<file path="config.mk">
export PLATFORM = ihp-sg13g2
export DESIGN_NAME = mul16_sched
export DESIGN_NICKNAME = d
export VERILOG_FILES = /design/src/rtl/mul16_pkg.sv /design/src/rtl/mul8x8.sv /design/src/rtl/mul16_sched.sv
export SDC_FILE = /design/constraint.sdc
export NUM_CORES = 1
export LEC_CHECK = 0
export BUFFER_PORTS_ARGS = -buffer_cell sg13g2_buf_4
export CAP_MARGIN = 25
export CORE_MARGIN = 22
export CORE_UTILIZATION = 60
export CTS_BUF_LIST = sg13g2_buf_8
export DETAILED_ROUTE_END_ITERATION = 16
export PLACE_DENSITY = 0.81
export SKIP_CTS_REPAIR_TIMING = 1
export SKIP_LAST_GASP = 1
export SYNTH_ARGS = -nofsm -noshare
export SYNTH_HDL_FRONTEND = slang
export SYNTH_HIERARCHICAL = 1
export SYNTH_SLANG_ARGS = --single-unit
</file>
<file path="constraint.sdc">
create_clock -name clk -period 18.3 [get_ports clk]
set_clock_uncertainty 0.05 [all_clocks]
set_input_delay 1.83 -clock clk [delete_from_list [all_inputs] [get_ports clk]]
set_output_delay 1.83 -clock clk [all_outputs]
set_load 0.01 [all_outputs]
</file>
<file path="src/rtl/mul16_pkg.sv">
// Shared types and constants for the 16x16 multiply scheduler and its 8x8 multiplier.
package mul16_pkg;

   localparam int unsigned NREQ   = 2;
   localparam int unsigned W_OP   = 16;
   localparam int unsigned W_PP   = 16;
   localparam int unsigned W_RES  = 32;
   localparam int unsigned W_HALF = W_OP / 2;
   localparam int unsigned SH_MID = 8;
   localparam int unsigned SH_HI  = 16;

   localparam logic [2:0] ST_IDLE = 3'd0;
   localparam logic [2:0] ST_LL   = 3'd1;
   localparam logic [2:0] ST_HL   = 3'd2;
   localparam logic [2:0] ST_LH   = 3'd3;
   localparam logic [2:0] ST_HH   = 3'd4;
   localparam logic [2:0] ST_DONE = 3'd5;

   typedef enum logic [2:0] {
      IDLE = ST_IDLE,
      LL   = ST_LL,
      HL   = ST_HL,
      LH   = ST_LH,
      HH   = ST_HH,
      DONE = ST_DONE
   } state_t;

   typedef struct packed {
      logic [W_OP-1:0] a;
      logic [W_OP-1:0] b;
      logic            msb;
      logic            id;
   } op_t;

   function automatic logic [W_RES-1:0] pp_align(input logic [W_PP-1:0] pp,
                                                  input int unsigned     sh);
      return W_RES'(pp) << sh;
   endfunction

endpackage

</file>
<file path="src/rtl/mul8x8.sv">
// Combinational 8x8 unsigned multiplier; interchangeable with the hard multiplier macro.
module mul8x8
   import mul16_pkg::*;
(
   input  logic [W_HALF-1:0] a,
   input  logic [W_HALF-1:0] b,
   output logic [W_PP-1:0]   p
);

   always_comb begin
      p = W_PP'(a) * W_PP'(b);
   end

endmodule

</file>
<file path="src/rtl/mul16_sched.sv">
// Round-robin scheduler sharing one 8x8 multiplier across two requesters for 16x16 products.
// Optional: define MUL16_ZERO_SKIP_EN to bypass the partial-product sequence for zero operands.
module mul16_sched
   import mul16_pkg::*;
(
   input  logic                   clk,
   input  logic                   rst_n,
   input  logic [NREQ-1:0]        req_valid,
   output logic [NREQ-1:0]        req_ready,
   input  logic [NREQ*W_OP-1:0]   req_a,
   input  logic [NREQ*W_OP-1:0]   req_b,
   input  logic [NREQ-1:0]        req_msb,
   output logic                   rsp_valid,
   input  logic                   rsp_ready,
   output logic                   rsp_id,
   output logic [W_RES-1:0]       rsp_data,
   output logic                   busy
);

   state_t            state;
   state_t            start_state;
   op_t               op;
   logic [W_RES-1:0]  acc;
   logic [W_RES-1:0]  acc_add;
   logic              rr_ptr;
   logic              grant;
   logic              any_req;
   logic [W_OP-1:0]   a_sel;
   logic [W_OP-1:0]   b_sel;
   logic              msb_sel;
   logic [W_HALF-1:0] mul_a;
   logic [W_HALF-1:0] mul_b;
   logic [W_PP-1:0]   pp;

   // The pointer's requester wins a tie; otherwise whichever one is valid.
   always_comb begin
      any_req = |req_valid;
      grant   = req_valid[rr_ptr] ? rr_ptr : ~rr_ptr;
      a_sel   = grant ? req_a[2*W_OP-1:W_OP] : req_a[W_OP-1:0];
      b_sel   = grant ? req_b[2*W_OP-1:W_OP] : req_b[W_OP-1:0];
      msb_sel = req_msb[grant];
   end

   always_comb begin
      req_ready = '0;
      if (state == IDLE && any_req) begin
         req_ready[grant] = 1'b1;
      end
   end

`ifdef MUL16_ZERO_SKIP_EN
   always_comb begin
      start_state = ((a_sel == '0) || (b_sel == '0)) ? DONE : LL;
   end
`else
   always_comb begin
      start_state = LL;
   end
`endif

   always_comb begin
      mul_a = op.a[W_HALF-1:0];
      mul_b = op.b[W_HALF-1:0];
      case (state)
         HL: mul_a = op.a[W_OP-1:W_HALF];
         LH: mul_b = op.b[W_OP-1:W_HALF];
         HH: begin
            mul_a = op.a[W_OP-1:W_HALF];
            mul_b = op.b[W_OP-1:W_HALF];
         end
         default: ;
      endcase
   end

   mul8x8 u_mul (
      .a (mul_a),
      .b (mul_b),
      .p (pp)
   );

   always_comb begin
      acc_add = '0;
      case (state)
         LL:      acc_add = pp_align(pp, 0);
         HL, LH:  acc_add = pp_align(pp, SH_MID);
         HH:      acc_add = pp_align(pp, SH_HI);
         default: acc_add = '0;
      endcase
   end

   always_ff @(posedge clk or negedge rst_n) begin
      if (!rst_n) begin
         state  <= IDLE;
         op     <= '0;
         acc    <= '0;
         rr_ptr <= 1'b0;
      end else begin
         case (state)
            IDLE: begin
               if (any_req) begin
                  op.a   <= a_sel;
                  op.b   <= b_sel;
                  op.msb <= msb_sel;
                  op.id  <= grant;
                  acc    <= '0;
                  rr_ptr <= ~grant;
                  state  <= start_state;
               end
            end
            LL: begin
               acc   <= acc + acc_add;
               state <= HL;
            end
            HL: begin
               acc   <= acc + acc_add;
               state <= LH;
            end
            LH: begin
               acc   <= acc + acc_add;
               state <= op.msb ? HH : DONE;
            end
            HH: begin
               acc   <= acc + acc_add;
               state <= DONE;
            end
            DONE: begin
               if (rsp_ready) begin
                  state <= IDLE;
               end
            end
            default: state <= IDLE;
         endcase
      end
   end

   // Response fields come straight from registers, so they hold while DONE stalls.
   always_comb begin
      rsp_valid = (state == DONE);
      rsp_id    = op.id;
      rsp_data  = op.msb ? acc : {{(W_RES-W_OP){1'b0}}, acc[W_OP-1:0]};
      busy      = (state != IDLE);
   end

endmodule

</file>
Word-level counts from Yosys, hierarchy flattened
Index checks and enable logic that the tools add are counted.
{ "word_totals": {"reg_bits": 70, "in_bits": 71, "out_inout_bits": 37, "word_cells": 54} }
{ "op_classes": {"addsub": 1, "multipliers": 1, "magnitude_cmp": 3, "eq_ne": 7, "n_mux": 20, "bitwise_logic": 2, "n_reduce_logical": 13} }
{ "ops": {"columns": ["cell", "n"], "rows": [
  ["one-hot mux 32 bit (3 select lines)", 1],
  ["two-way mux 32 bit", 2],
  ["one-hot mux 32 bit (2 select lines)", 1],
  ["adder 32 bit", 1],
  ["two-way mux 16 bit", 2],
  ["one-hot mux 3 bit (6 select lines)", 1],
  ["multiplier 8 x 8 -> 16 bit", 1],
  ["two-way mux 8 bit", 2],
  ["OR reduction 2 bit", 4],
  ["two-way mux 1 bit", 7],
  ["== test 3 x 2 -> 1 bit (second input constant)", 2],
  ["== test 3 bit (second input constant)", 2],
  ["two-way mux 3 bit", 2],
  ["AND reduction 2 bit", 3],
  ["less-than comparator 1 x 2 -> 1 bit (second input constant)", 2],
  ["OR reduction 4 bit", 1],
  ["== test 3 x 1 -> 1 bit (second input constant)", 1],
  ["zero test 3 bit", 1],
  ["nonzero test 3 bit", 1],
  ["logical AND 1 bit", 2],
  ["two-way mux 2 bit", 1],
  ["inequality test 2 x 1 -> 1 bit (second input constant)", 1],
  ["inequality test 2 bit (second input constant)", 1],
  ["NOT 1 bit", 2],
  ["3 further kinds", 3]
]} }

Depth between registers and ports, before layout
Gate-level depths: netlist of the first run.
{ "logic_depth": {"depth_word": 8, "depth_mapped": 47, "depth_no_buf": 35} }

Cells and area by module
Netlist of the first run, hierarchy kept.
{ "modules_own_cells": {"columns": ["module", "instances", "cells_each", "area_each_um2", "seq_area_each_um2"], "rows": [
  ["mul16_sched", 1, 831, 10695.1, 3429.2],
  ["mul8x8", 1, 498, 5222.9, 0.0]
]} }

Least setup slack after synthesis of the first run
OpenSTA, ideal clock, no wires.
{ "synth_timing": {"path_type": "register to register", "startpoint": "reg state[0]", "endpoint": "reg acc[31]", "setup_ps": 127, "arrival_time_ps": 5861, "t_required_ps": 18123, "path_slack_ps": 12262, "path_stages_with_launch": 47, "n_path_buf": 11, "period_less_slack_ps": 6038, "path_cell_list": "dfrbpq_1 buf_2 buf_2 or2_1 buf_1 nor2_2 buf_8 a21oi_1 buf_1 mux2_1 buf_8 buf_16 a22oi_1 o21ai_1 xor2_1 nand3b_1 nand4_1 nand4_1 (+11 left out) buf_1 nand2b_1 a221oi_1 or3_1 nor2_1 a221oi_1 a221oi_1 o21ai_1 nand3_1 and3_2 buf_8 a221oi_1 o21ai_1 o21ai_1 buf_4 mux2_2 a21o_1 a22oi_1"} }
{ "synth_via": {"elab_chain_cells": 7, "elab_cells_between_ends": 18, "classes_between": "1 x add/sub; 1 x mul; 5 x eq/ne; 4 x mux; 7 x reduce/logical"} }
{ "synth_lines": {"columns": ["element", "line", "source"], "rows": [
  ["start, declared", "mul16_sched.sv:20", "state_t state;"],
  ["start signal, assigned", "mul16_sched.sv:107", "state <= start_state;"],
  ["start signal, assigned", "mul16_sched.sv:120", "state <= op.msb ? HH : DONE;"],
  ["== test 3 bit / == test 3 x 2 -> 1 bit (equally long branches)", "mul16_sched.sv:64", "case (state)"],
  ["OR reduction 2 bit (no line) *", null, null],
  ["two-way mux 8 bit *", "mul16_sched.sv:64", null],
  ["net mul_b[2]", "mul16_sched.sv:32", "logic [W_HALF-1:0] mul_b;"],
  ["multiplier 8 x 8 -> 16 bit *", "mul8x8.sv:11", "p = W_PP'(a) * W_PP'(b);"],
  ["net pp[11]", "mul16_sched.sv:33", "logic [W_PP-1:0] pp;"],
  ["one-hot mux 32 bit (3 select lines) *", "mul16_sched.sv:83", "case (state)"],
  ["adder 32 bit *", null, null],
  ["one-hot mux 32 bit (2 select lines) *", "mul16_sched.sv:98", "case (state)"],
  ["end signal, assigned", "mul16_sched.sv:111", "acc <= acc + acc_add;"],
  ["end signal, assigned", "mul16_sched.sv:115", "acc <= acc + acc_add;"],
  ["end signal, assigned", "mul16_sched.sv:119", "acc <= acc + acc_add;"],
  ["end, declared", "mul16_sched.sv:23", "logic [W_RES-1:0] acc;"]
]} }
Mark *: on every way through the listed nets, which the timed path passes. The rest lies on a longest branch.
A chain may end at the register's enable or synchronous reset.

Worst setup path after layout of the first run
{ "layout_timing": {"startpoint": "reg state[1]", "endpoint": "reg acc[31]"} }
{ "layout_via": {"elab_chain_cells": 7, "elab_cells_between_ends": 18, "classes_between": "1 x add/sub; 1 x mul; 5 x eq/ne; 4 x mux; 7 x reduce/logical"} }
{ "layout_lines": {"columns": ["element", "line", "source"], "rows": [
  ["== test 3 bit / == test 3 x 2 -> 1 bit (equally long branches)", "mul16_sched.sv:64", null],
  ["OR reduction 2 bit (no line) *", null, null],
  ["two-way mux 8 bit *", "mul16_sched.sv:64", null],
  ["net mul_a[3]", "mul16_sched.sv:31", "logic [W_HALF-1:0] mul_a;"],
  ["multiplier 8 x 8 -> 16 bit *", "mul8x8.sv:11", null],
  ["net pp[11]", "mul16_sched.sv:33", null],
  ["one-hot mux 32 bit (3 select lines) *", "mul16_sched.sv:83", null],
  ["adder 32 bit *", null, null],
  ["one-hot mux 32 bit (2 select lines) *", "mul16_sched.sv:98", null]
]} }
Marked as above.

==> run summary, run 1 <==
Run status: finished with violations
Violated checks: max-fanout violations
Avg Cell Area, Syn: 12.0 µm²
Hold Crit Start: op[3]
Die Wd: 207 µm
Design area: 17400 µm²
Mapped Nets: 1400
Vias: 9305
Number of routed nets with antenna violations: 0
TritonCTS buffer count: 17
Well-tap cell count: 0
Critical Path End Type: register
Tmin final: 7.26 ns
Final WL: 33.7 mm
Synth unique cells: 37
Number of port buffers: 107
Slowest Stage Delay on Critical Path: 0.40 ns
Sequential area share after synthesis: 0.215
Crit-path max FO: 8
Sink Count: 70
Hold Path Class: reg -> reg
Area delta synth->final: 9.46%
Most frequent cells in the layout: 149 x a21oi_1, 134 x nand2_1, 126 x nor2_1
Final-report max-slew violation count: 0
Share of layout cells above drive strength 1: 0.0945
Worst path most repeated cell: a221oi_1
Pre-Repair DR Iteration Count: 4
Total gr overflow: 0
Worst Tran Pin Value: 0.645 ns
GRT Total Usage: 0.106
Ant diodes: 0
Nets: 1502
Clk buf depth: 2
Iteration-0 DRC Markers: 671
Vias per inst: 6.47
Mapped cell area: 15900 µm²
CTS tree: done
Die height: 207 µm
Non-Filler Instances: 1439
First-pass GRT wire length: 53.8 mm
Area of the core: 25800 µm²
Final worst-path cycle share: 0.397
CTS root buffer: buf_8
Critical path class: reg -> reg
Dpl cells: 1412
H-tree levels: 4
GRT busiest layer: Metal2
Worst flop-to-flop path startpoint: state[1]
Metal2 Resource Use GR: 0.258
Number of cell rows: 42
RePlAce Congestion: 0.585
Grt Metal4 use: 0.00198
Initial antenna violation count: 0
Yosys warning total: 4
Fmax: 138 MHz
Die area: 42800 µm²
Setup crit start kind: register
Sequential cell area: 3430 µm²
DRC Markers: 0
Crit path DAT: 7.31 ns
Slowest-stage cell, CP: nor2_1
Metal3 GRT Util: 0.172
Vias in the first global route: 8881
Max-fanout violation count: 1
Clk slew on worst S/H paths: 0.03 ns
Max Cap Viol: 0
Setup violations, final: 0
Area of the multi-input gates: 11000 µm²
Fill count: 1364
Most common cell after layout, fill and taps aside: a21oi_1
Largest net degree at the start of global routing: 17
#FFs+latches synth: 70
Initial Util: 0.616
WL per Instance: 23.4 µm
Fin Setup TNS: 0 ns
Fin. Hold Viols: 0
Clock latency on the worst-skew pair: 0.24 ns
Crit. Startpoint: state[1]
Io pins: 108
Slew headroom: 0.743
Placed Area: 17000 µm²
Critical Path RT: 18.35 ns
Post-Syn Instances: 1329
HPWL after DPL: 27.6 mm
Unrepaired setup endpoints after global routing: false
==> cell families (layout without fill, tap and decap cells) <==
kind of cell	Yosys count	count (layout)	synth area share
muxes	52	52	0.0594
and+or+nand+nor	566	566	0.307
buffers and inverters	173	283	0.0940
DFF	70	70	0.215
xor gates and xnor gates	111	111	0.101
AOI/OAI and AO/OA	357	357	0.223
==> critical path: cells and delay by family, from the launching register on <==
| kind | cells | cell delay (ns) |
|---|---|---|
| AND/OR/NAND/NOR | 13 | 2.24 |
| AO/OA/AOI/OAI | 15 | 2.77 |
| flip-flops | 1 | 0.25 |
| buffers and inverters | 2 | 0.36 |
| XOR/XNOR | 4 | 0.87 |
| multiplexers | 2 | 0.57 |
==> state kept, by name, indices dropped and copies added (netlist names) <==
signal and count:
rsp_id 1, rr_ptr 1, acc 32, state 3
op 33
==> metal layers <==
layer,part of all wire,routed length [µm]
Metal3,0.46,15400
Metal4,0.047,1570
Metal2,0.50,16700
Metal5,0.00039,13
==> layout make-up <==
type | count | share of cell area
Multi-Input combinational cell | 1086 | 0.631
Sequential cell | 70 | 0.197
Timing Repair Buffer | 208 | 0.131
Clock buffer | 17 | 0.0230
Inverter | 48 | 0.0150
Clock inverter | 10 | 0.00312
==> cells in the mapped netlist <==
library cell,instances,area (µm²)
a21o_1,30,381
a21oi_1,149,1350
a221oi_1,23,334
a22oi_1,43,466
and2_1,65,590
and3_1,10,127
and3_2,1,12.7
and4_1,4,58.1
buf_1,90,653
buf_16,3,136
buf_2,20,181
buf_4,2,29.0
buf_8,10,236
dfrbpq_1,70,3430
inv_1,48,261
mux2_1,51,925
mux2_2,1,20.0
nand2_1,134,973
nand2_2,4,43.5
nand2b_1,28,254
nand3_1,37,336
nand3b_1,10,127
nand4_1,29,316
nor2_1,126,914
nor2_2,3,32.7
nor2b_1,51,463
nor2b_2,1,12.7
nor3_1,22,200
nor3_2,1,16.3
nor4_1,8,87.1
nor4_2,1,21.8
o21ai_1,112,1020
or2_1,26,236
or3_1,3,38.1
or4_1,2,29.0
xnor2_1,74,1070
xor2_1,37,537
==> final timing paths <==
path / end / slack [ns] / cells past startpoint
max reg2reg: acc[31] / 11.04 / 36
min in group asynchronous: acc[17] / 1.72 / 1
min reg2reg: op[3] / 0.25 / 2
max: acc[31] / 11.04 / 36
min: op[3] / 0.25 / 2
max in group asynchronous: op[32] / 15.35 / 6
==> metrics by stage <==
stage / setup WS (ns) / util / hold slack [ns]
6_report: 11.04 / 0.675 / 0.254
5_1_grt: 10.34 / 0.675 / 0.270
4_1_cts: 11.19 / 0.675 / 0.256
3_5_place_dp: 11.22 / 0.657 / 0.246
3_3_place_gp: 11.45 / 0.657 / 0.244
2_1_floorplan: 12.26 / - / 0.231
Power of run 1 is not shown: default switching activity piles up to over one toggle a cycle in this logic, so the estimate is an artifact.
==> inputs of run 2 (changes only) <==
- ABC_AREA: not set -> 1
- PLACE_DENSITY: 0.81 -> 0.83
- clock period: 18.3 -> 7.2 ns (I/O delays scaled with it)
==> run 2 against run 1 <==
  * The run still ends with max-fanout violations unresolved
  * Worst hold slack improved by 0.0035 ns
  * Area after synthesis decreased by 18%
  * Sequential share of layout area increased by 3.7 points
  * Critical endpoint unchanged
==> run summary, run 2 <==
Run status: finished with violations
Violated checks: max-fanout violations
CTS tree: done
Final-report max-slew violation count: 0 (unchanged)
Mapped Nets: 1221 (-13%)
Number of routed nets with antenna violations: 0 (unchanged)
Mapped cell area: 13000 µm² (-18%)
Number of cell rows: 38 (-9.5%)
Setup violations, final: 0 (unchanged)
Unrepaired setup endpoints after global routing: false
DRC Markers: 0 (unchanged)
Well-tap cell count: 0 (unchanged)
Critical Path End Type: register
Synth unique cells: 30 (-19%)
Synth area leaders: dfrbpq_1 26%, nand2_1 16%, nand3_1 6.3%
GRT Total Usage: 0.0990 (-0.00662)
Max FFs per register: 33 (unchanged)
Synth top area share: 0.264 (+0.0482)
Fin Setup TNS: 0 ns (unchanged)
Clk slew on worst S/H paths: 0.03 ns (about the same)
Fmax: 195 MHz (+41%)
Pre-Repair DR Iteration Count: 4 (unchanged)
Most common cell after layout, fill and taps aside: nand2_1
Area leader, netlist: dfrbpq_1
RePlAce Congestion: 0.596 (+1.8%)
Post-Syn Instances: 1150 (-13%)
Nets: 1332 (-11%)
WL per Instance: 20.9 µm (-11%)
HPWL after DPL: 22.5 mm (-18%)
Vias in the first global route: 7074 (-20%)
TritonCTS buffer count: 17 (unchanged)
Clock latency on the worst-skew pair: 0.23 ns (about the same)
Crit path DAT: 5.20 ns (-2.11 ns)
Initial antenna violation count: 0 (unchanged)
Io pins: 108 (unchanged)
First-pass GRT wire length: 42.4 mm (-21%)
Iteration-0 DRC Markers: 279 (-58%)
Initial Util: 0.617 (about the same)
H-tree levels: 4 (unchanged)
Most frequent cells in the layout: 293 x nand2_1, 152 x inv_1, 107 x buf_4
Main flop type after synthesis: dfrbpq_1
Critical path class: reg -> reg
Share of layout cells above drive strength 1: 0.158 (+0.0631)
Worst path most repeated cell: nand2_2
Yosys warning total: 4 (unchanged)
Die area: 36600 µm² (-15%)
Setup crit start kind: register
Area of the core: 21100 µm² (-18%)
Largest regs: op: 33 flops, acc: 32 flops, state: 3 flops
Worst Tran Pin Value: 0.308 ns (-0.337 ns)
CTS root buffer: buf_8
Number of port buffers: 107 (unchanged)
Vias per inst: 5.71 (-12%)
Most frequent cell after synthesis: nand2_1
Tmin final: 5.14 ns (-2.12 ns)
Critical Path RT: 7.26 ns (-11.09 ns)
Final WL: 26.5 mm (-21%)
Sink Count: 70 (unchanged)
Post-synth top cells: 293 x nand2_1, 142 x inv_1, 91 x nand3_1
Avg Cell Area, Syn: 11.3 µm² (-5.5%)
Die Wd: 191 µm (-7.6%)
Crit-path max FO: 8 (unchanged)
Vias: 7242 (-22%)
Max-fanout violation count: 1 (unchanged)
Largest net degree at the start of global routing: 17 (unchanged)
Slew headroom: 0.877 (+0.134)
Die height: 191 µm (-7.6%)
Max Cap Viol: 0 (unchanged)
Final worst-path cycle share: 0.713 (+0.317)
Hold Path Class: reg -> reg
Slowest-stage cell, CP: mux2_1
Slowest Stage Delay on Critical Path: 0.35 ns (-0.05 ns)
Fin. Hold Viols: 0 (unchanged)
Total gr overflow: 0 (unchanged)
Area delta synth->final: 12.8%
Ant diodes: 0 (unchanged)
Sequential area share after synthesis: 0.264 (+0.0482)
Reg with most FFs: op
#FFs+latches synth: 70 (unchanged)
Clk buf depth: 2 (unchanged)
-- run 2: area by class of cell --
cell class | count | area, µm²
Sequential cell | 70 | 3430
Fill cell | 1085 | 6430
Inverter | 147 | 813
Clock buffer | 17 | 401
Multi-Input combinational cell | 875 | 8110
Timing Repair Buffer | 150 | 1870
Clock inverter | 10 | 54.4
-- run 2: worst max-delay path: cells and delay by family (launching register included) --
kind | cells | cell delay [ns]
and+or+nand+nor | 48 | 3.66
muxes | 1 | 0.35
AOI/OAI and AO/OA | 3 | 0.34
buffers and inverters | 3 | 0.23
DFF | 1 | 0.22
xor gates and xnor gates | 1 | 0.15
-- run 2: metrics by stage --
| step | cells | cell area, µm² | hold slack [ns] | worst slack [ns] | util |
|---|---|---|---|---|---|
| 6_report | 1269 | 14700 | 0.257 | 2.06 | 0.695 |
| 3_3_place_gp | 1242 | 14200 | 0.242 | 2.28 | 0.674 |
| 4_1_cts | 1269 | 14700 | 0.254 | 2.10 | 0.695 |
| 3_5_place_dp | 1242 | 14200 | 0.245 | 2.10 | 0.674 |
| 5_1_grt | 1269 | 14700 | 0.273 | 1.41 | 0.695 |
| 2_1_floorplan | 1150 | 13000 | 0.219 | 2.58 | - |
-- run 2: metal layers --
layer | vias up | GRT usage | wire, µm
Metal1 | 3880 | - | -
Metal2 | 3173 | 0.229 | 12900
Metal3 | 187 | 0.173 | 12800
Metal4 | 2 | 0 | 833
Metal5 | - | 0 | 24
-- run 2: final timing paths --
path	from	end	slack (ns)	cells past startpoint
hold reg to reg	acc[24]	acc[24]	0.26	2
max in group asynchronous	rst_n	acc[3]	5.66	4
setup reg to reg	state[0]	acc[31]	2.06	56
min in group asynchronous	rst_n	op[23]	0.66	1
hold / removal	acc[24]	acc[24]	0.26	2
setup / recovery	state[0]	acc[31]	2.06	56
-- run 2: cells by family (layout without fill, tap and decap cells) --
kind of cell / Yosys count / in the layout / share of synthesized area
buffers and inverters: 205 / 324 / 0.113
AND/OR/NAND/NOR: 622 / 622 / 0.396
AO/OA/AOI/OAI: 152 / 152 / 0.110
multiplexers: 16 / 16 / 0.0223
flip-flops: 70 / 70 / 0.264
XOR/XNOR: 85 / 85 / 0.0948
Power of run 2 is left out for the same reason.
==> inputs of run 3 (changes only) <==
- CORE_UTILIZATION: 60 -> 55
- PLACE_DENSITY: 0.83 -> 0.8
- clock period: 7.2 -> 4.2 ns (I/O delays scaled with it)
==> run 3 against run 2 <==
  * The flow finishes with violations (max-fanout violations, negative setup slack)
  * Worst hold slack worse by 0.0032 ns
  * Non-clock buffer count is 218 higher
  * Fmax is 12% higher
  * Critical endpoint is now acc[30]
==> run summary, run 3 (synthesis gave the netlist of run 2 again) <==
Run status: finished with violations
Violated checks: max-fanout violations, negative setup slack
Cell depth of the worst flop-to-flop path: 53 (-5.4%)
Max-fanout violation count: 1 (unchanged)
Reg with most FFs: op
Final worst-path cycle share: 1.09 (+0.375)
Slowest Stage Delay on Critical Path: 0.19 ns (-0.16 ns)
Initial antenna violation count: 0 (unchanged)
Hold Path Class: reg -> reg
Vias: 7991 (+10%)
Slowest-stage cell, CP: dfrbpq_2
Tmin final: 4.57 ns (-0.565 ns)
Final-report max-slew violation count: 0 (unchanged)
Iteration-0 DRC Markers: 382 (+37%)
Cell type group with the largest total delay on the critical path: simple AND/OR/NAND/NOR gates
Fin Setup TNS: -2.18 ns (-2.18 ns)
Die area: 39100 µm² (+7.0%)
Largest regs: op: 33 flops, acc: 32 flops, state: 3 flops
Initial Util: 0.560 (-0.0565)
First-pass GRT wire length: 47.2 mm (+11%)
HPWL after DPL: 24.2 mm (+7.7%)
Worst Path Buf+Inv: 5 (+2)
Clk slew on worst S/H paths: 0.03 ns (about the same)
Clock latency on the worst-skew pair: 0.24 ns (about the same)
Slew headroom: 0.831 (-0.0459)
Die height: 198 µm (+3.4%)
GRT Total Usage: 0.102 (+0.00276)
Critical Path End Type: register
Vias per inst: 5.37 (-5.8%)
Io pins: 108 (unchanged)
Fmax: 219 MHz (+12%)
Max Cap Viol: 0 (unchanged)
Final WL: 29.1 mm (+9.8%)
Worst hold path depth: 2 (unchanged)
Number of cell rows: 40 (+5.3%)
Setup violations, final: 10 (+10)
Share of layout cells above drive strength 1: 0.155 (-0.00293)
RePlAce Congestion: 0.598 (+0.30%)
R2r setup slk: -0.37 ns (-2.43 ns)
Final worst setup slack: -0.372 ns (-2.43 ns)
Fin. Hold Viols: 0 (unchanged)
DRC Markers: 0 (unchanged)
Number of routed nets with antenna violations: 0 (unchanged)
Area of the core: 23200 µm² (+10%)
Critical Path RT: 4.27 ns (-2.99 ns)
WL per Instance: 19.6 µm (-6.3%)
Ant diodes: 0 (unchanged)
Fill count: 1237 (+14%)
H-tree levels: 4 (unchanged)
Nets: 1550 (+16%)
TritonCTS buffer count: 17 (unchanged)
Unrepaired setup endpoints after global routing: true
Crit-path max FO: 6 (-2)
Vias in the first global route: 7944 (+12%)
Number of port buffers: 107 (unchanged)
Die Wd: 198 µm (+3.4%)
Sink Count: 70 (unchanged)
Area delta synth->final: 25.8%
Clk buf depth: 2 (unchanged)
Most common cell after layout, fill and taps aside: nand2_1
CTS tree: done
CP Depth: 53 (-5.4%)
Pre-Repair DR Iteration Count: 4 (unchanged)
Largest net degree at the start of global routing: 17 (unchanged)
Crit path DAT: 4.64 ns (-0.56 ns)
CTS root buffer: buf_8
Well-tap cell count: 0 (unchanged)
Setup crit start kind: register
Most frequent cells in the layout: 286 x nand2_1, 250 x buf_1, 149 x inv_1
Total gr overflow: 0 (unchanged)
Worst path most repeated cell: nand2_2
Worst Tran Pin Value: 0.423 ns (+0.115 ns)
Max FFs per register: 33 (unchanged)
Critical path class: reg -> reg
run 3: cell count changes in the layout (fill, tap and decap cells not counted), sizes merged:
cell / before / now
buf: 167 / 385
run 3: layout make-up:
type	count	area [µm²]	area share
clock buffer	17	401	0.0245
clock inverter	10	54.4	0.00333
inverter	147	822	0.0502
multi-input combinational	875	8160	0.499
sequential	70	3430	0.210
timing repair buffer	368	3500	0.214
run 3: metal layers:
metal   track usage  wire, µm  vias up
Metal5            0         0        -
Metal4     0.000570       982        0
Metal3        0.174     13800      166
Metal2        0.239     14300     3506
Metal1            -         -     4319
run 3: final timing paths:
check                              start      end
worst max-delay path            state[1]  acc[30]
max in group asynchronous          rst_n   op[15]
worst max register to register  state[1]  acc[30]
worst min register to register   acc[28]  acc[28]
min in group asynchronous          rst_n  acc[25]
worst min-delay path             acc[28]  acc[28]
run 3: worst reg2reg max path: cells and delay by family (launching register included):
kind,cells,stage delay (ns)
AOI/OAI and AO/OA,4,0.45
xor gates and xnor gates,2,0.31
buffers and inverters,5,0.43
DFF,1,0.19
muxes,1,0.19
and+or+nand+nor,41,2.84
run 3: stage by stage:
stage	worst slack [ns]	cell area, µm²	cells	hold WS, ns	utilization
floorplan	-0.0514	13200	1150	0.219	-
global placement	-0.142	15900	1454	0.240	0.683
detailed placement	-0.327	15900	1454	0.242	0.683
CTS	-0.336	16300	1481	0.252	0.703
global route	-0.799	16400	1487	0.269	0.705
finish	-0.372	16400	1487	0.254	0.705
Power of run 3 is left out for the same reason.
